**config.mk**
```make
export PLATFORM = ihp-sg13g2
export DESIGN_NAME = adder_packet_arbiter
export DESIGN_NICKNAME = d
export VERILOG_FILES = /design/src/rtl/adder_ctrl_pkg.sv /design/src/rtl/adder.sv /design/src/rtl/rr_pick.sv /design/src/rtl/adder_packet_arbiter.sv
export SDC_FILE = /design/constraint.sdc
export NUM_CORES = 1
export LEC_CHECK = 0
export ABC_AREA = 1
export BUFFER_PORTS_ARGS = -buffer_cell sg13g2_buf_1
export CORE_MARGIN = 20
export CORE_UTILIZATION = 30
export DETAILED_ROUTE_END_ITERATION = 6
export PLACE_DENSITY = 0.62
export SYNTH_ARGS = -nofsm -noshare
export SYNTH_HDL_FRONTEND = slang
export SYNTH_SLANG_ARGS = --single-unit
export TNS_END_PERCENT = 50
```
**constraint.sdc**
```tcl
create_clock -name clk -period 3.6 [get_ports clk]
set_input_delay 0.72 -clock clk [delete_from_list [all_inputs] [get_ports clk]]
set_output_delay 0.72 -clock clk [all_outputs]
set_load 0.01 [all_outputs]
```
**src/rtl/adder_ctrl_pkg.sv**
```systemverilog
// Shared types and constants for the packet arbiter in front of the shared adder.
// Holds the arbiter state encoding and the requester-id width helper.
package adder_ctrl_pkg;

   typedef enum logic [1:0] {
      ST_IDLE = 2'd0,
      ST_XFER = 2'd1,
      ST_GAP  = 2'd2
   } state_t;

   localparam int DEFAULT_N = 12;

   function automatic int id_width(input int r);
      return (r > 1) ? $clog2(r) : 1;
   endfunction

endpackage

```
**src/rtl/adder.sv**
```systemverilog
// Plain combinational adder shared by all requesters; carry-out is dropped.
module adder #(
   parameter int N = 12
) (
   input  logic [N-1:0] input1,
   input  logic [N-1:0] input2,
   output logic [N-1:0] sum
);

   assign sum = input1 + input2;

endmodule

```
**src/rtl/rr_pick.sv**
```systemverilog
// Combinational round-robin selector: first asserted request at or after i_ptr,
// wrapping around the requester range.
module rr_pick #(
   parameter int R   = 4,
   parameter int IDW = 2
) (
   input  logic [R-1:0]   i_req,
   input  logic [IDW-1:0] i_ptr,
   output logic [IDW-1:0] o_grant,
   output logic           o_any
);

   logic [IDW:0] w_cand;

   // scan forward from the pointer; the first hit wins and later hits are ignored
   always_comb begin
      o_any   = 1'b0;
      o_grant = '0;
      w_cand  = '0;
      for (int k = 0; k < R; k++) begin
         w_cand  = {1'b0, i_ptr} + (IDW + 1)'(k);
         w_cand  = (w_cand >= (IDW + 1)'(R)) ? (w_cand - (IDW + 1)'(R)) : w_cand;
         o_grant = (!o_any && i_req[w_cand[IDW-1:0]]) ? w_cand[IDW-1:0] : o_grant;
         o_any   = o_any | i_req[w_cand[IDW-1:0]];
      end
   end

endmodule

```
**src/rtl/adder_packet_arbiter.sv**
```systemverilog
// Packet-granular round-robin arbiter sharing one adder between R requesters,
// with a programmable idle gap after each packet and flit/packet statistics.
module adder_packet_arbiter
   import adder_ctrl_pkg::*;
#(
   parameter int N     = DEFAULT_N,
   parameter int R     = 4,
   parameter int GAP_W = 8,
   parameter int CNT_W = 32,
   localparam int IDW  = id_width(R)
) (
   input  logic             clk,
   input  logic             rst,
   input  logic [R-1:0]     req_valid,
   input  logic [R-1:0]     req_last,
   input  logic [R*N-1:0]   req_op1,
   input  logic [R*N-1:0]   req_op2,
   output logic [R-1:0]     req_ready,
   input  logic [GAP_W-1:0] gap_cycles,
   output logic             res_valid,
   input  logic             res_ready,
   output logic [N-1:0]     res_sum,
   output logic [IDW-1:0]   res_id,
   output logic             res_last,
   output logic             busy,
   output logic [CNT_W-1:0] flit_count,
   output logic [CNT_W-1:0] pkt_count
);

   state_t           r_state;
   state_t           w_next_state;
   logic [IDW-1:0]   r_rr_ptr;
   logic [IDW-1:0]   r_grant;
   logic [IDW-1:0]   w_pick;
   logic             w_any;
   logic             w_slot_free;
   logic             w_accept;
   logic             w_last_beat;
   logic [N-1:0]     r_op1;
   logic [N-1:0]     r_op2;
   logic [N-1:0]     w_sel_op1;
   logic [N-1:0]     w_sel_op2;
   logic [N-1:0]     w_sum;
   logic             r_res_valid;
   logic             r_res_last;
   logic [IDW-1:0]   r_res_id;
   logic [GAP_W-1:0] r_gap_cnt;
   logic [CNT_W-1:0] r_flit_count;
   logic [CNT_W-1:0] r_pkt_count;

   rr_pick #(.R(R), .IDW(IDW)) u_rr_pick (
      .i_req   (req_valid),
      .i_ptr   (r_rr_ptr),
      .o_grant (w_pick),
      .o_any   (w_any)
   );

   // operands stay in registers between beats so idle cycles cause no adder toggling
   adder #(.N(N)) u_adder (
      .input1 (r_op1),
      .input2 (r_op2),
      .sum    (w_sum)
   );

   assign w_slot_free = !r_res_valid || res_ready;
   assign w_accept    = (r_state == ST_XFER) && w_slot_free && req_valid[r_grant];
   assign w_last_beat = w_accept && req_last[r_grant];

   // operand mux for the granted requester
   always_comb begin
      w_sel_op1 = '0;
      w_sel_op2 = '0;
      for (int i = 0; i < R; i++) begin
         w_sel_op1 = (r_grant == IDW'(i)) ? req_op1[i*N +: N] : w_sel_op1;
         w_sel_op2 = (r_grant == IDW'(i)) ? req_op2[i*N +: N] : w_sel_op2;
      end
   end

   // only the granted requester may see ready, and only while the result slot can take a beat
   always_comb begin
      req_ready          = '0;
      req_ready[r_grant] = (r_state == ST_XFER) && w_slot_free;
   end

   // next-state logic
   always_comb begin
      w_next_state = r_state;
      case (r_state)
         ST_IDLE: w_next_state = w_any ? ST_XFER : ST_IDLE;
         ST_XFER: begin
            if (w_last_beat) begin
               w_next_state = (gap_cycles != '0) ? ST_GAP : ST_IDLE;
            end else begin
               w_next_state = ST_XFER;
            end
         end
         ST_GAP:  w_next_state = (r_gap_cnt == GAP_W'(1)) ? ST_IDLE : ST_GAP;
         default: w_next_state = ST_IDLE;
      endcase
   end

   // state, grant, operand, result and statistics registers
   always_ff @(posedge clk) begin
      if (rst) begin
         r_state      <= ST_IDLE;
         r_rr_ptr     <= '0;
         r_grant      <= '0;
         r_op1        <= '0;
         r_op2        <= '0;
         r_res_valid  <= 1'b0;
         r_res_last   <= 1'b0;
         r_res_id     <= '0;
         r_gap_cnt    <= '0;
         r_flit_count <= '0;
         r_pkt_count  <= '0;
      end else begin
         r_state <= w_next_state;
         if ((r_state == ST_IDLE) && w_any) begin
            r_grant <= w_pick;
         end
         if (w_accept) begin
            r_op1        <= w_sel_op1;
            r_op2        <= w_sel_op2;
            r_res_valid  <= 1'b1;
            r_res_id     <= r_grant;
            r_res_last   <= req_last[r_grant];
            r_flit_count <= r_flit_count + CNT_W'(1);
         end else if (res_ready) begin
            r_res_valid <= 1'b0;
         end
         // gap_cycles is captured only here, so later edits cannot stretch a running gap
         if (w_last_beat) begin
            r_pkt_count <= r_pkt_count + CNT_W'(1);
            r_rr_ptr    <= (r_grant == IDW'(R - 1)) ? '0 : (r_grant + IDW'(1));
            r_gap_cnt   <= gap_cycles;
         end else if (r_state == ST_GAP) begin
            r_gap_cnt <= r_gap_cnt - GAP_W'(1);
         end
      end
   end

   assign res_valid  = r_res_valid;
   assign res_sum    = w_sum;
   assign res_id     = r_res_id;
   assign res_last   = r_res_last;
   assign busy       = (r_state != ST_IDLE);
   assign flit_count = r_flit_count;
   assign pkt_count  = r_pkt_count;

endmodule

```
======== After elaboration in Yosys (flattened, before gate mapping) ========
Cells that the tools add are included.
operators by class
  reductions and logical operators ........ 19
  shift-type cells ........................ 0
  magnitude comparators ................... 10
  bitwise operators ....................... 4
  div/mod/pow operators ................... 0
  multiplexer cells ....................... 40
  add/sub/neg operators ................... 12
  $mul .................................... 0
  eq/ne operators ......................... 6
operators by type and width
  kind                                                                                 number
  12-bit two-way mux                                                                   8
  32-bit by 1-bit adder with 32-bit output, second input constant                      2
  2-bit two-way mux                                                                    12
  8-bit two-way mux                                                                    2
  2-bit by 3-bit less-than comparator with 1-bit output, second input constant         5
  12-bit adder                                                                         1
  1-bit binary-select mux with 2-bit select                                            6
  1-bit two-way mux                                                                    10
  3-bit greater-or-equal comparator, second input constant                             3
  8-bit by 1-bit equality test with 1-bit output, second input constant                1
  1-bit logical AND                                                                    8
  8-bit nonzero test                                                                   1
  2-bit by 1-bit subtractor with 2-bit output, second input constant                   4
  8-bit by 1-bit subtractor with 8-bit output, second input constant                   1
  2-bit by 2-bit adder with 3-bit output, second input constant                        2
  2-bit equality test, second input constant                                           3
  2-bit one-hot mux with 3 select lines                                                1
  2-bit nonzero test                                                                   3
  4-bit bitwise AND                                                                    1
  2-bit by 1-bit equality test with 1-bit output, second input constant                2
  1-bit logical NOT                                                                    4
  2-bit logical NOT                                                                    2
  2-bit by 1-bit adder with 3-bit output, second input constant                        1
  2-bit by 3-bit greater-or-equal comparator with 1-bit output, second input constant  1
  5 further kinds                                                                      7
word-level totals
  latch bits .............................. 0
  bits in registers ....................... 106
  input port bits ......................... 115
  memories ................................ 0
  output and inout bits ................... 85
  memory bits (read-only) ................. 0
  word-level logic and storage cells ...... 102
  RAM bits ................................ 0

======== Longest topological paths before layout ========
Gate-level depths: netlist of run 1.
  depth after elaboration ................. 10
  mapped depth ............................ 27
  gate-level depth less buffers ........... 25

======== Cells and area by module ========
A second synthesis of run 1 with hierarchy kept.
second synthesis, totals
  cell total of the unflattened synthesis .. 760
  area total of the unflattened synthesis .. 10,924.4 um2
by module, submodules not included
  module                cells an instance  area an instance (um2)  instances  sequential area each (um2)
  adder_packet_arbiter  639                9,726.9                 1          5,192.8
  adder                 77                 758.4                   1          0.0
  rr_pick               44                 439.1                   1          0.0

======== Worst setup path after synthesis of run 1 ========
No wires, ideal clock.
  kind .................................... in2reg
  from .................................... input res_ready
  to ...................................... register r_pkt_count[23], in the netlist pkt_count[23]
  library setup time ...................... 0.126 ns
  arrival ................................. 2.509 ns
  stages .................................. 25
  setup slack ............................. 0.965 ns
  data required time ...................... 3.474 ns
  cell sequence ........................... nand2b_1 > nand2_2 > a21oi_2 > nand2_2 > buf_8 > inv_8 > and3_2 > nand2_2 > nor2_2 > nand2_2 > nor2b_2 > nand2_2 > nor2b_2 > nand2_2 > nor2_2 > nand2_2 > nor2b_2 > nand2_2 > nor2_2 > nand2_2 > nor2b_2 > nand2_2 > inv_2 > a21oi_2 > nor3_2
on the way
  cells in the longest elaborated chain, start to end .. 4
ends and longest elaborated chain
  element                         line                         text
  start: declaration              adder_packet_arbiter.sv:21   input logic res_ready,
  1-bit logical OR                adder_packet_arbiter.sv:65   assign w_slot_free = !r_res_valid || res_ready;
  1-bit logical AND (2 in a row)  adder_packet_arbiter.sv:66   assign w_accept = (r_state == ST_XFER) && w_slot_free && req_valid[r_grant];
  1-bit logical AND               adder_packet_arbiter.sv:67   assign w_last_beat = w_accept && req_last[r_grant];
  end signal: assignment          adder_packet_arbiter.sv:133  r_pkt_count <= r_pkt_count + CNT_W'(1);
  end: declaration                adder_packet_arbiter.sv:49   logic [CNT_W-1:0] r_pkt_count;
Every way passes these cells.
A chain may end at the register's enable or synchronous reset.

======== Final worst setup path of run 1 ========
  from .................................... register r_op2[1]
  to ...................................... output res_sum[11]
on the way
  cells in the longest elaborated chain, start to end .. 1
ends and longest elaborated chain
  element                   line                         text
  start: declaration        adder_packet_arbiter.sv:40   logic [N-1:0] r_op2;
  start signal: assignment  adder_packet_arbiter.sv:123  r_op2 <= w_sel_op2;
  12-bit adder              adder.sv:10                  assign sum = input1 + input2;
  end: declaration          adder_packet_arbiter.sv:22   output logic [N-1:0] res_sum,
Every way passes these cells.

==> impl_results.md, run 1 <==
* Root cell of the clock tree: buf_8
* RSZ-0062 raised after global routing: no
* Critical path buffer and inverter count at 5
* Max-fanout violation count at 1
* Most numerous cell in the Yosys netlist: dfrbpq_1
* DRC marker count from the first detailed-route iteration at roughly 240
* Total congestion overflow at 0
* Cells after Synth at 748
* Cell taking the most area after synthesis: dfrbpq_1
* Mapped Area at 0.01097 mm²
* Ratio of cells with drive above 1 in the final layout at 0.05709
* Clock-pin slew on the worst setup and hold paths at roughly 0.03 ns
* Max-slew violations at 0
* Most frequent cells after synthesis: dfrbpq_1 (106), nor2_1 (105), a21oi_1 (87)
* Die area at 0.05347 mm²
* Critical path, cell by cell: xor2_1 -> inv_1 -> o21ai_1 -> and2_1 -> a21o_1 -> nand2_1 -> nand2_1 -> nand2_1 -> nand2_1 -> inv_1 -> a21oi_1 -> nand2_1 -> nand2_1 -> inv_1 -> a21oi_1 -> nand2_1 -> nand2_1 -> inv_1 -> a21oi_1 -> a21oi_1 -> xnor2_1 -> buf_1
* Post-DP HPWL at 21870 µm
* Number of global-route vias before repair at 5993
* Setup bufs post-CTS at 0
* Post_cts resized at 0
* Placed cell count at 1063
* Gpl congestion at 0.6350
* Status: finished, violations left
* I/O Buffers at 199
* Final Setup Violations at 0
* WL per Instance at around 24 µm
* Num CTS Buffers at 17
* Initial antenna violation count at 0
* Routed wire length at 26110 µm
* CTS tree: done
* Register area at 0.005193 mm²
* Top post-synthesis cells by area: dfrbpq_1 (47%), a21oi_1 (7.2%), nor2_1 (6.9%)
* # clock sinks at 106
* Layout area overhead at 27.05%
* Critical path data arrival time at ~2.2 ns
* Clock Latency Late Sink at about 0.30 ns
* Pre-antenna DRT Iters at 4
* Crit path time final at roughly 2.9 ns
* Startpoint Class: register
* Clock Skew at 0.002793 ns
* Final hold vios at 0
* Worst relative slew slack at 0.8626
* Worst path slowest cell: dfrbpq_1
* Worst-case clock buffer depth at 2
* Fin nets at 1197
* Post-route DRC violation count at 0
* Share of the synthesized area in the top cell type at 0.4734
* Largest net degree at the start of global routing at 17
* Initial core utilization at 0.3101
* Via count at 5773
* Top cell by count, worst path: nand2_1
* Area occupied by multi-input gates at 0.005013 mm²
* Fill count at 2300
* #FFs+latches synth at 106
* Max Fanout on Critical Path at 3
* Actual slew at the worst max-slew pin at 0.3445 ns
* Pwr Total at 3867 µW
* Yosys cell types at 35
* Via density at 5.316
* Crit end category: output port
* # IOs at 200
* Critical path class: reg2out
* H-tree depth at 4
* Site Rows at just under 50
* Fin util at 0.3940
* Syn Area/Cell at ~15 µm²
* Synth Flop Type: dfrbpq_1
* Core box area at roughly 0.035 mm²
* Max Cap Viol at 0
* Post-route ant nets at 0
* Final non-filler cell total at about 1100
* Sequential element share of the synthesized area at 0.4734
* Tap cells at 0
* Worst Hold Class: reg2reg
* Gr usage total at 0.06524
* Failing checks: fanout limit
* Pwr per Cell Area at 277.4 mW/mm²
* CP Data Required Time at around 2.9 ns
* DIE HEIGHT at 231.2 µm
* Static Leakage at 1.385 µW
* Maximum vdd drop at 9876 µV
* Die width at 231.2 µm
* Delay-heaviest family, CP: compound AO/OA/AOI/OAI gates
* # hold bufs at CTS at 0
* # diodes at 0
* Ys Warns at 1
* Final TNS setup at 0 ns
* First-pass GRT wire length at roughly 40000 µm
* Fmax at 0.3393 GHz
* Tcrit/Tclk final at 0.8186
* Critical Path Max Stage Delay at approximately 0.2 ns
## state kept, by name, summed over array words and instances, names as in the netlist
register    flops
flit_count     32
pkt_count      32
r_op1          12
r_op2          12
r_gap_cnt       8
r_grant         2
r_rr_ptr        2
r_state         2
res_id          2
res_last        1
res_valid       1
## worst reg2reg max path, delay by kind of cell (launching register included)
kind / cells / stage delay (ns)
flops: 1 / 0.25
compound gates: 2 / 0.27
simple gates: 20 / 1.95
buf+inv: 1 / 0.06
## metrics by stage
step	cell area (µm²)	hold slack, ns	setup WS, ns
detailed placement	13160	0.2951	0.6460
floorplan	11730	0.2921	0.9654
finish	13940	0.3018	0.6530
CTS	13940	0.3046	0.6023
global placement	13160	0.2964	0.7133
global route	13940	0.3185	0.3270
## per-layer routing
metal / up-vias / routed length, µm / GRT usage
Metal1: 3183 / - / -
Metal2: 2524 / 13170 / 0.1520
Metal3: 66 / 12500 / 0.1123
Metal4: 0 / 440 / 0.0004871
Metal5: - / 0 / 0
## final timing paths
kind	cells after the start	slack, ns	start	end
worst min-delay path	2	0.30	pkt_count[23]	pkt_count[23]
worst max register to register	23	0.94	r_grant[0]	flit_count[29]
worst min register to register	2	0.30	pkt_count[23]	pkt_count[23]
worst max-delay path	22	0.65	r_op2[1]	res_sum[11]
## logic make-up after synthesis
logic type	count (synthesis)	share of synthesized area
simple gates	337	0.2635
other cells	1	0.0006616
xor+xnor	30	0.03970
buf+inv	104	0.06914
flops	106	0.4734
compound gates	170	0.1536
## cells in the final DEF, fill, tap and decap left out, types with 14 or more instances in the layout
cell type / Yosys / final
buf_1: 23 / 243
dfrbpq_1: 106 / 106
tiehi: 1 / 106
nor2_1: 105 / 105
a21oi_1: 87 / 87
nand2_1: 73 / 73
inv_1: 65 / 71
nor3_1: 58 / 58
a22oi_1: 53 / 53
o21ai_1: 20 / 20
xnor2_1: 19 / 19
buf_16: 0 / 16
nand2_2: 14 / 14
## area by class of cell
cell class,count,share of cell area
sequential,106,0.3725
multi-input combinational,537,0.3596
timing repair buffer,243,0.1265
tie,106,0.05519
clock buffer,17,0.05376
inverter,71,0.03007
clock inverter,6,0.002343
## report_power, final
part           internal (µW)  switching (µW)  total, µW
Sequential              1800            83.5       1890
Clock                    670             351       1020
Combinational            348             610        958
No activity file was read; power rests on OpenSTA's default activity.
==> run 2, diff against run 1 <==
--- a/config.mk
+++ b/config.mk
@@ -10,7 +10,7 @@
 export CORE_MARGIN = 20
 export CORE_UTILIZATION = 30
 export DETAILED_ROUTE_END_ITERATION = 6
-export PLACE_DENSITY = 0.62
+export PLACE_DENSITY = 0.64
 export SYNTH_ARGS = -nofsm -noshare
 export SYNTH_HDL_FRONTEND = slang
 export SYNTH_SLANG_ARGS = --single-unit
==> constraint.sdc (replaced) <==
create_clock -name clk -period 2.7 [get_ports clk]
set_input_delay 0.54 -clock clk [delete_from_list [all_inputs] [get_ports clk]]
set_output_delay 0.54 -clock clk [all_outputs]
set_load 0.01 [all_outputs]
==> run 2 against run 1 <==
Against the previous run: the run still ends with fanout limit unresolved; worst setup slack worse by 0.61 ns; sequential power is 33% higher; die area stayed put; core utilization increased by 1.4 points; sequential cell count stayed put; combinational power grew 46%; final area up 3.5%; worst hold slack barely moved; cell count grew 4.7%; largest power group unchanged; highest routed layer unchanged.
==> impl_results.md, run 2 (synthesis results as in run 1) <==
* Status: finished, violations left
* Failing checks: fanout limit
* Max-slew violations at 0 (unchanged)
* Worst Hold Class: reg2reg
* Hold Path Sink: pkt_count[23]
* # diodes at 0 (unchanged)
* Tcrit/Tclk final at 0.9846
* Static Leakage at 1.362 µW (-1.6%)
* Cell count of the worst hold path at 2 (unchanged)
* Tap cells at 0 (unchanged)
* Total congestion overflow at 0 (unchanged)
* FF-to-FF path depth at 26 (+13%)
* Post-DP HPWL at 21790 µm (-0.33%)
* Fin util at 0.4077 (+0.01369)
* Design area at 0.01442 mm² (+3.5%)
* Die area at 0.05347 mm² (unchanged)
* H-tree depth at 4 (unchanged)
* Gr usage total at 0.06679 (+0.001552)
* Maximum vdd drop at 4289 µV (-57%)
* Initial core utilization at 0.3101 (unchanged)
* Number of global-route vias before repair at 6095 (+1.7%)
* First-pass GRT wire length at 41000 µm (+1.7%)
* Placed cell area at 0.01322 mm² (+0.44%)
* Layout area overhead at 31.47%
* Startpoint Class: register
* Ratio of cells with drive above 1 in the final layout at 0.08179 (+0.02470)
* CTS tree: done
* Final TNS setup at 0 ns (unchanged)
* Critical path data arrival time at 2.12 ns (-0.11 ns)
* WL per Instance at 23.86 µm (-0.75%)
* # IOs at 200 (unchanged)
* Final hold vios at 0 (unchanged)
* Via count at 6094 (+5.6%)
* Site Rows at 49 (unchanged)
* Pwr per Cell Area at 366.6 mW/mm² (+32%)
* Largest net degree at the start of global routing at 17 (unchanged)
* Post-route DRC violation count at 0 (unchanged)
* Worst path slowest cell: dfrbpq_2
* Initial antenna violation count at 0 (unchanged)
* Commonest non-fill, non-tap cell in the layout: buf_1
* Core box area at 0.03538 mm² (unchanged)
* CP Data Required Time at 2.16 ns (-0.72 ns)
* Fmax at 0.3762 GHz
* Flop-to-flop setup slack at 0.33 ns (-0.61 ns)
* Routed wire length at 27130 µm (+3.9%)
* Die width at 231.2 µm (unchanged)
* Crit Reg-Reg Endpoint: pkt_count[23]
* Fill count at 2268 (-1.4%)
* DRC marker count from the first detailed-route iteration at 306 (+30%)
* DIE HEIGHT at 231.2 µm (unchanged)
* I/O Buffers at 199 (unchanged)
* Area occupied by multi-input gates at 0.005064 mm² (+1.0%)
* Num CTS Buffers at 17 (unchanged)
* Worst relative slew slack at 0.8745 (+0.01189)
* Critical Path Max Stage Delay at 0.19 ns (about the same)
* # hold bufs at CTS at 0 (unchanged)
* Max Fanout on Critical Path at 3 (unchanged)
* Fin nets at 1248 (+4.3%)
* Top cell by count, worst path: nand2_2
* Most frequent cells in the layout: buf_1 (282), tiehi (106), nor2_1 (105)
* Register area at 0.005200 mm² (+0.14%)
* # clock sinks at 106 (unchanged)
* Crit end category: output port
* Pre-antenna DRT Iters at 4 (unchanged)
* Worst-case clock buffer depth at 2 (unchanged)
* Critical path class: reg2out
* Post-route ant nets at 0 (unchanged)
* Clock-pin slew on the worst setup and hold paths at 0.03 ns (about the same)
* Reg2reg start: r_grant[1]
* Root cell of the clock tree: buf_8
* Clock Latency Late Sink at 0.30 ns (about the same)
* Crit path time final at between 2 and 3 ns
* Critical path, cell by cell: xor2_1 -> inv_1 -> o21ai_1 -> buf_2 -> and2_1 -> a21o_1 -> nand2_2 -> nand2_2 -> nand2_2 -> nand2_2 -> inv_2 -> a21oi_2 -> nand2_2 -> nand2_2 -> inv_2 -> a21oi_2 -> nand2_2 -> nand2_2 -> inv_2 -> a21oi_2 -> a21oi_2 -> xnor2_1 -> buf_2
* Actual slew at the worst max-slew pin at 0.3146 ns (-0.02981 ns)
* Max Cap Viol at 0 (unchanged)
* Final Setup Violations at 0 (unchanged)
* Via density at 5.360 (+0.83%)
* Clock Skew at 0.002869 ns (+0.00007583 ns)
* Hold Path Origin: pkt_count[23]
* Gpl congestion at 0.6336 (-0.22%)
* Max-fanout violation count at 1 (unchanged)
* RSZ-0062 raised after global routing: yes
run 2: changes by cell type in the layout (fill, tap and decap cells not counted), moves of 8 or more:
cell     change
nand2_1      -8
buf_2       +10
nand2_2      +8
buf_1       +39
run 2: final cells by class:
type | instances | share of cell area
Sequential cell | 106 | 0.3605
Multi-Input combinational cell | 537 | 0.3511
Timing Repair Buffer | 294 | 0.1514
Tie cell | 106 | 0.05333
Clock buffer | 17 | 0.05195
Inverter | 71 | 0.02943
Clock inverter | 6 | 0.002264
run 2: power by group:
| part | internal (µW) | switching, µW |
|---|---|---|
| Clock | 894 | 466 |
| Sequential | 2410 | 114 |
| Combinational | 547 | 856 |
run 2: worst max path at each step:
stage | startpoint | endpoint | slack (ns) | depth (start not counted)
2_1_floorplan | res_ready | pkt_count[23] | 0.25 | 25
3_3_place_gp | res_ready | flit_count[28] | 0.1 | 23
3_5_place_dp | res_ready | flit_count[28] | 0.02 | 23
4_1_cts | r_op1[1] | res_sum[2] | 0.003 | 25
5_1_grt | r_op1[1] | res_sum[11] | -0.14 | 23
6_report | r_op1[1] | res_sum[11] | 0.04 | 23
run 2: worst max-delay path: cells and delay by family (launching register included):
family	cells	cell delay, ns
AO/OA/AOI/OAI	6	0.55
XOR/XNOR	2	0.23
flip-flops	1	0.19
buffers and inverters	6	0.34
AND/OR/NAND/NOR	9	0.49
run 2: stage by stage:
stage | hold WS, ns | setup slack, ns | std cells | total power [µW]
2_1_floorplan | 0.2921 | 0.2454 | 853 | 3463
3_3_place_gp | 0.2893 | 0.09934 | 1071 | 3821
3_5_place_dp | 0.2903 | 0.02291 | 1071 | 3833
4_1_cts | 0.3036 | 0.002655 | 1137 | 5295
5_1_grt | 0.3171 | -0.1400 | 1137 | 5578
6_report | 0.3018 | 0.04155 | 1137 | 5288
run 2: metal layers:
| metal | wire (µm) | GRT usage | up-vias |
|---|---|---|---|
| Metal5 | 0 | 0 | - |
| Metal1 | - | - | 3284 |
| Metal2 | 13720 | 0.1584 | 2695 |
| Metal3 | 12660 | 0.1118 | 115 |
| Metal4 | 749 | 0.001786 | 0 |
run 2: what timing repair did:
| item | CTS | global route |
|---|---|---|
| endpoints found under the setup margin | 2 | 11 |
| pin swaps | 3 | 8 |
| resized for setup | 8 | 27 |
| setup buffers | 43 | 22 |
==> run 3, diff against run 2 <==
--- a/config.mk
+++ b/config.mk
@@ -6,7 +6,7 @@
 export NUM_CORES = 1
 export LEC_CHECK = 0
 export ABC_AREA = 1
-export BUFFER_PORTS_ARGS = -buffer_cell sg13g2_buf_1
+export BUFFER_PORTS_ARGS = -buffer_cell sg13g2_buf_2
 export CORE_MARGIN = 20
 export CORE_UTILIZATION = 30
 export DETAILED_ROUTE_END_ITERATION = 6
==> run 3 against run 2 <==
Against the previous run: worst setup slack gained 0.0089 ns; the run still ends with fanout limit unresolved; fmax grew 0.34%; via count shrank 1.7%; final area grew 1.6%; largest cell class unchanged; sequential cell count is the same; clock-buffer cell count is the same; largest power group unchanged; non-clock buffer count shrank 14.
==> impl_results.md, run 3 (synthesis results as in run 1) <==
* Worst-case clock buffer depth at 2 (unchanged)
* Gpl congestion at 0.6351 (+0.24%)
* Layout area overhead at 33.55%
* Tcrit/Tclk final at 0.9813 (-0.003301)
* Final hold vios at 0 (unchanged)
* Placed cell area at 0.01359 mm² (+2.8%)
* Fill count at 2250 (-0.79%)
* Delay-heaviest family, CP: compound AO/OA/AOI/OAI gates
* Hold Path Sink: res_last
* Max Cap Viol at 0 (unchanged)
* Number of global-route vias before repair at 6101 (+0.098%)
* Fin util at 0.4141 (+0.006461)
* Clock Latency Late Sink at 0.30 ns (about the same)
* Sw Pwr at 1463 µW (+1.9%)
* Reg2reg start: r_grant[1]
* Final Setup Violations at 0 (unchanged)
* Worst Hold Class: reg2reg
* Final non-filler cell total at 1123 (-1.2%)
* Static Leakage at 1.358 µW (-0.29%)
* Seq pwr share at 0.472 (-0.005)
* Initial antenna violation count at 0 (unchanged)
* Design area at 0.01465 mm² (+1.6%)
* Pwr Total at 5347 µW (+1.1%)
* DRC marker count from the first detailed-route iteration at 272 (-11%)
* DIE HEIGHT at 231.2 µm (unchanged)
* Clock Skew at 0.002839 ns (-0.00002981 ns)
* Clock-pin slew on the worst setup and hold paths at 0.03 ns (about the same)
* Startpoint Class: register
* Site Rows at 49 (unchanged)
* Worst path slowest cell: dfrbpq_2
* Most frequent cells in the layout: buf_2 (201), tiehi (106), nor2_1 (105)
* Ratio of cells with drive above 1 in the final layout at 0.2520 (+0.1702)
* Post-route ant nets at 0 (unchanged)
* Root cell of the clock tree: buf_8
* Crit path time final at 2.650 ns (-0.008913 ns)
* # hold bufs at CTS at 0 (unchanged)
* Num CTS Buffers at 17 (unchanged)
* CTS tree: done
* Max Fanout on Critical Path at 2 (-1)
* Critical path, cell by cell: xor2_1 -> buf_2 -> inv_2 -> o21ai_1 -> and2_1 -> a21o_1 -> nand2_2 -> nand2_2 -> nand2_2 -> nand2_2 -> inv_2 -> a21oi_2 -> nand2_2 -> nand2_2 -> inv_2 -> a21oi_2 -> nand2_2 -> nand2_2 -> inv_2 -> a21oi_2 -> a21oi_2 -> xnor2_1 -> buf_2
* # IOs at 200 (unchanged)
* Initial core utilization at 0.3101 (unchanged)
* Metal2 Track Usage GR at 0.1572 (-0.001136)
* RSZ-0062 raised after global routing: yes
* Critical path buffer and inverter count at 6 (unchanged)
* Actual slew at the worst max-slew pin at 0.3074 ns (-0.007281 ns)
* Routed wire length at 27130 µm (about the same)
* Gr usage total at 0.06673 (about the same)
* Die width at 231.2 µm (unchanged)
* Post-DP HPWL at 22410 µm (+2.8%)
* Final TNS setup at 0 ns (unchanged)
* Via count at 5990 (-1.7%)
* Critical path data arrival time at 2.11 ns (about the same)
* Placed cell count at 1073 (+0.19%)
* Maximum vdd drop at 4928 µV (+15%)
* CP Data Required Time at 2.16 ns (about the same)
* I/O Buffers at 199 (unchanged)
* Status: finished, violations left
* Internal at 3883 µW (+0.85%)
* Failing checks: fanout limit
* Cell count of the worst hold path at 2 (unchanged)
* Crit end category: output port
* Critical Path Source: r_op1[1]
* WL per Instance at 24.16 µm (+1.2%)
* Pre-antenna DRT Iters at 4 (unchanged)
* Tap cells at 0 (unchanged)
* Commonest non-fill, non-tap cell in the layout: buf_2
* Fin nets at 1234 (-1.1%)
* Flop-to-flop setup slack at 0.25 ns (-0.08 ns)
* Die area at 0.05347 mm² (unchanged)
* # clock sinks at 106 (unchanged)
* Switch share at 0.2736 (+0.002020)
* Largest net degree at the start of global routing at 17 (unchanged)
* Max-fanout violation count at 1 (unchanged)
* Gate power share at 0.274 (+0.009)
* Hold Path Origin: res_last
* Clock power frac at 0.254 (-0.003)
* Critical Path Max Stage Delay at 0.19 ns (about the same)
* Worst relative slew slack at 0.8774 (+0.002903)
* Busiest grt layer: Metal2
* Crit Reg-Reg Endpoint: flit_count[29]
* Top cell by count, worst path: nand2_2
* GR Util Metal3 at 0.1118 (about the same)
* Metal4 GRT Util at 0.002760 (+0.0009741)
* First-pass GRT wire length at 41210 µm (+0.51%)
* Core box area at 0.03538 mm² (unchanged)
* Critical path class: reg2out
* # diodes at 0 (unchanged)
* Max-slew violations at 0 (unchanged)
* Fmax at 0.3774 GHz (+0.34%)
* Pwr per Cell Area at 364.9 mW/mm² (-0.45%)
* FF-to-FF path depth at 23 (-12%)
* Total congestion overflow at 0 (unchanged)
* Post-route DRC violation count at 0 (unchanged)
* H-tree depth at 4 (unchanged)
* Via density at 5.334 (-0.48%)
==> run 3: worst register-to-register path: stages (launching register included) <==
cell,delay (ns)
dfrbpq_1,0.26
inv_4,0.06
nor2_2,0.09
a22oi_1,0.17
nand2_1,0.09
nand2b_2,0.08
nor3_2,0.08
nand2_1,0.09
nor2b_2,0.06
and3_2,0.15
nand2_2,0.06
nor3_2,0.09
nand2_1,0.10
nor2_2,0.10
nand2_2,0.09
nor3_2,0.11
nand2_1,0.10
nor2_2,0.09
nand2_2,0.07
nor2_2,0.10
nand2_1,0.08
nor2b_2,0.07
nand2_1,0.07
a21oi_1,0.07
==> run 3: area by class of cell <==
| type | count | area, µm² | share of cell area |
|---|---|---|---|
| tie cells | 106 | 769.3 | 0.05250 |
| inverters | 71 | 426.4 | 0.02910 |
| clock buffers | 17 | 749.3 | 0.05114 |
| flip-flops and latches | 106 | 5198 | 0.3548 |
| repair buffers | 280 | 2413 | 0.1647 |
| clock inverters | 6 | 32.66 | 0.002229 |
| multi-input cells | 537 | 5064 | 0.3456 |
==> run 3: power groups by stage <==
stage | Clock, µW | Combinational [µW] | Sequential (µW)
after floorplan | 0 | 950 | 2510
after global placement | 0 | 1350 | 2540
after detailed placement | 0 | 1360 | 2540
after CTS | 1400 | 1440 | 2520
after global routing | 1450 | 1650 | 2540
final | 1360 | 1460 | 2520
==> run 3: what timing repair did <==
item,CTS,global route
pin swaps,2,10
cloned,0,0
setup endpoints to repair,2,6
setup buffers,28,7
gates resized for setup,5,18
==> run 3: worst max-delay path by stage <==
stage | to | slack, ns | depth (start not counted)
final | res_sum[11] | 0.05 | 23
after global routing | res_sum[11] | -0.14 | 23
after CTS | res_sum[1] | -0.03 | 27
after detailed placement | flit_count[28] | 0.06 | 23
after global placement | flit_count[28] | 0.10 | 23
after floorplan | pkt_count[23] | 0.25 | 25
==> run 3: layer usage <==
| metal | up-vias | wire (µm) |
|---|---|---|
| Metal1 | 3257 | - |
| Metal3 | 103 | 12460 |
| Metal5 | - | 12 |
| Metal2 | 2626 | 14100 |
| Metal4 | 4 | 554 |
==> run 3: metrics by stage <==
step           setup WS [ns]  hold WS [ns]
2_1_floorplan         0.2454        0.2921
3_3_place_gp          0.1022        0.2965
3_5_place_dp         0.05760        0.2933
4_1_cts             -0.02533        0.3119
5_1_grt              -0.1391        0.3307
6_report             0.05046        0.3066
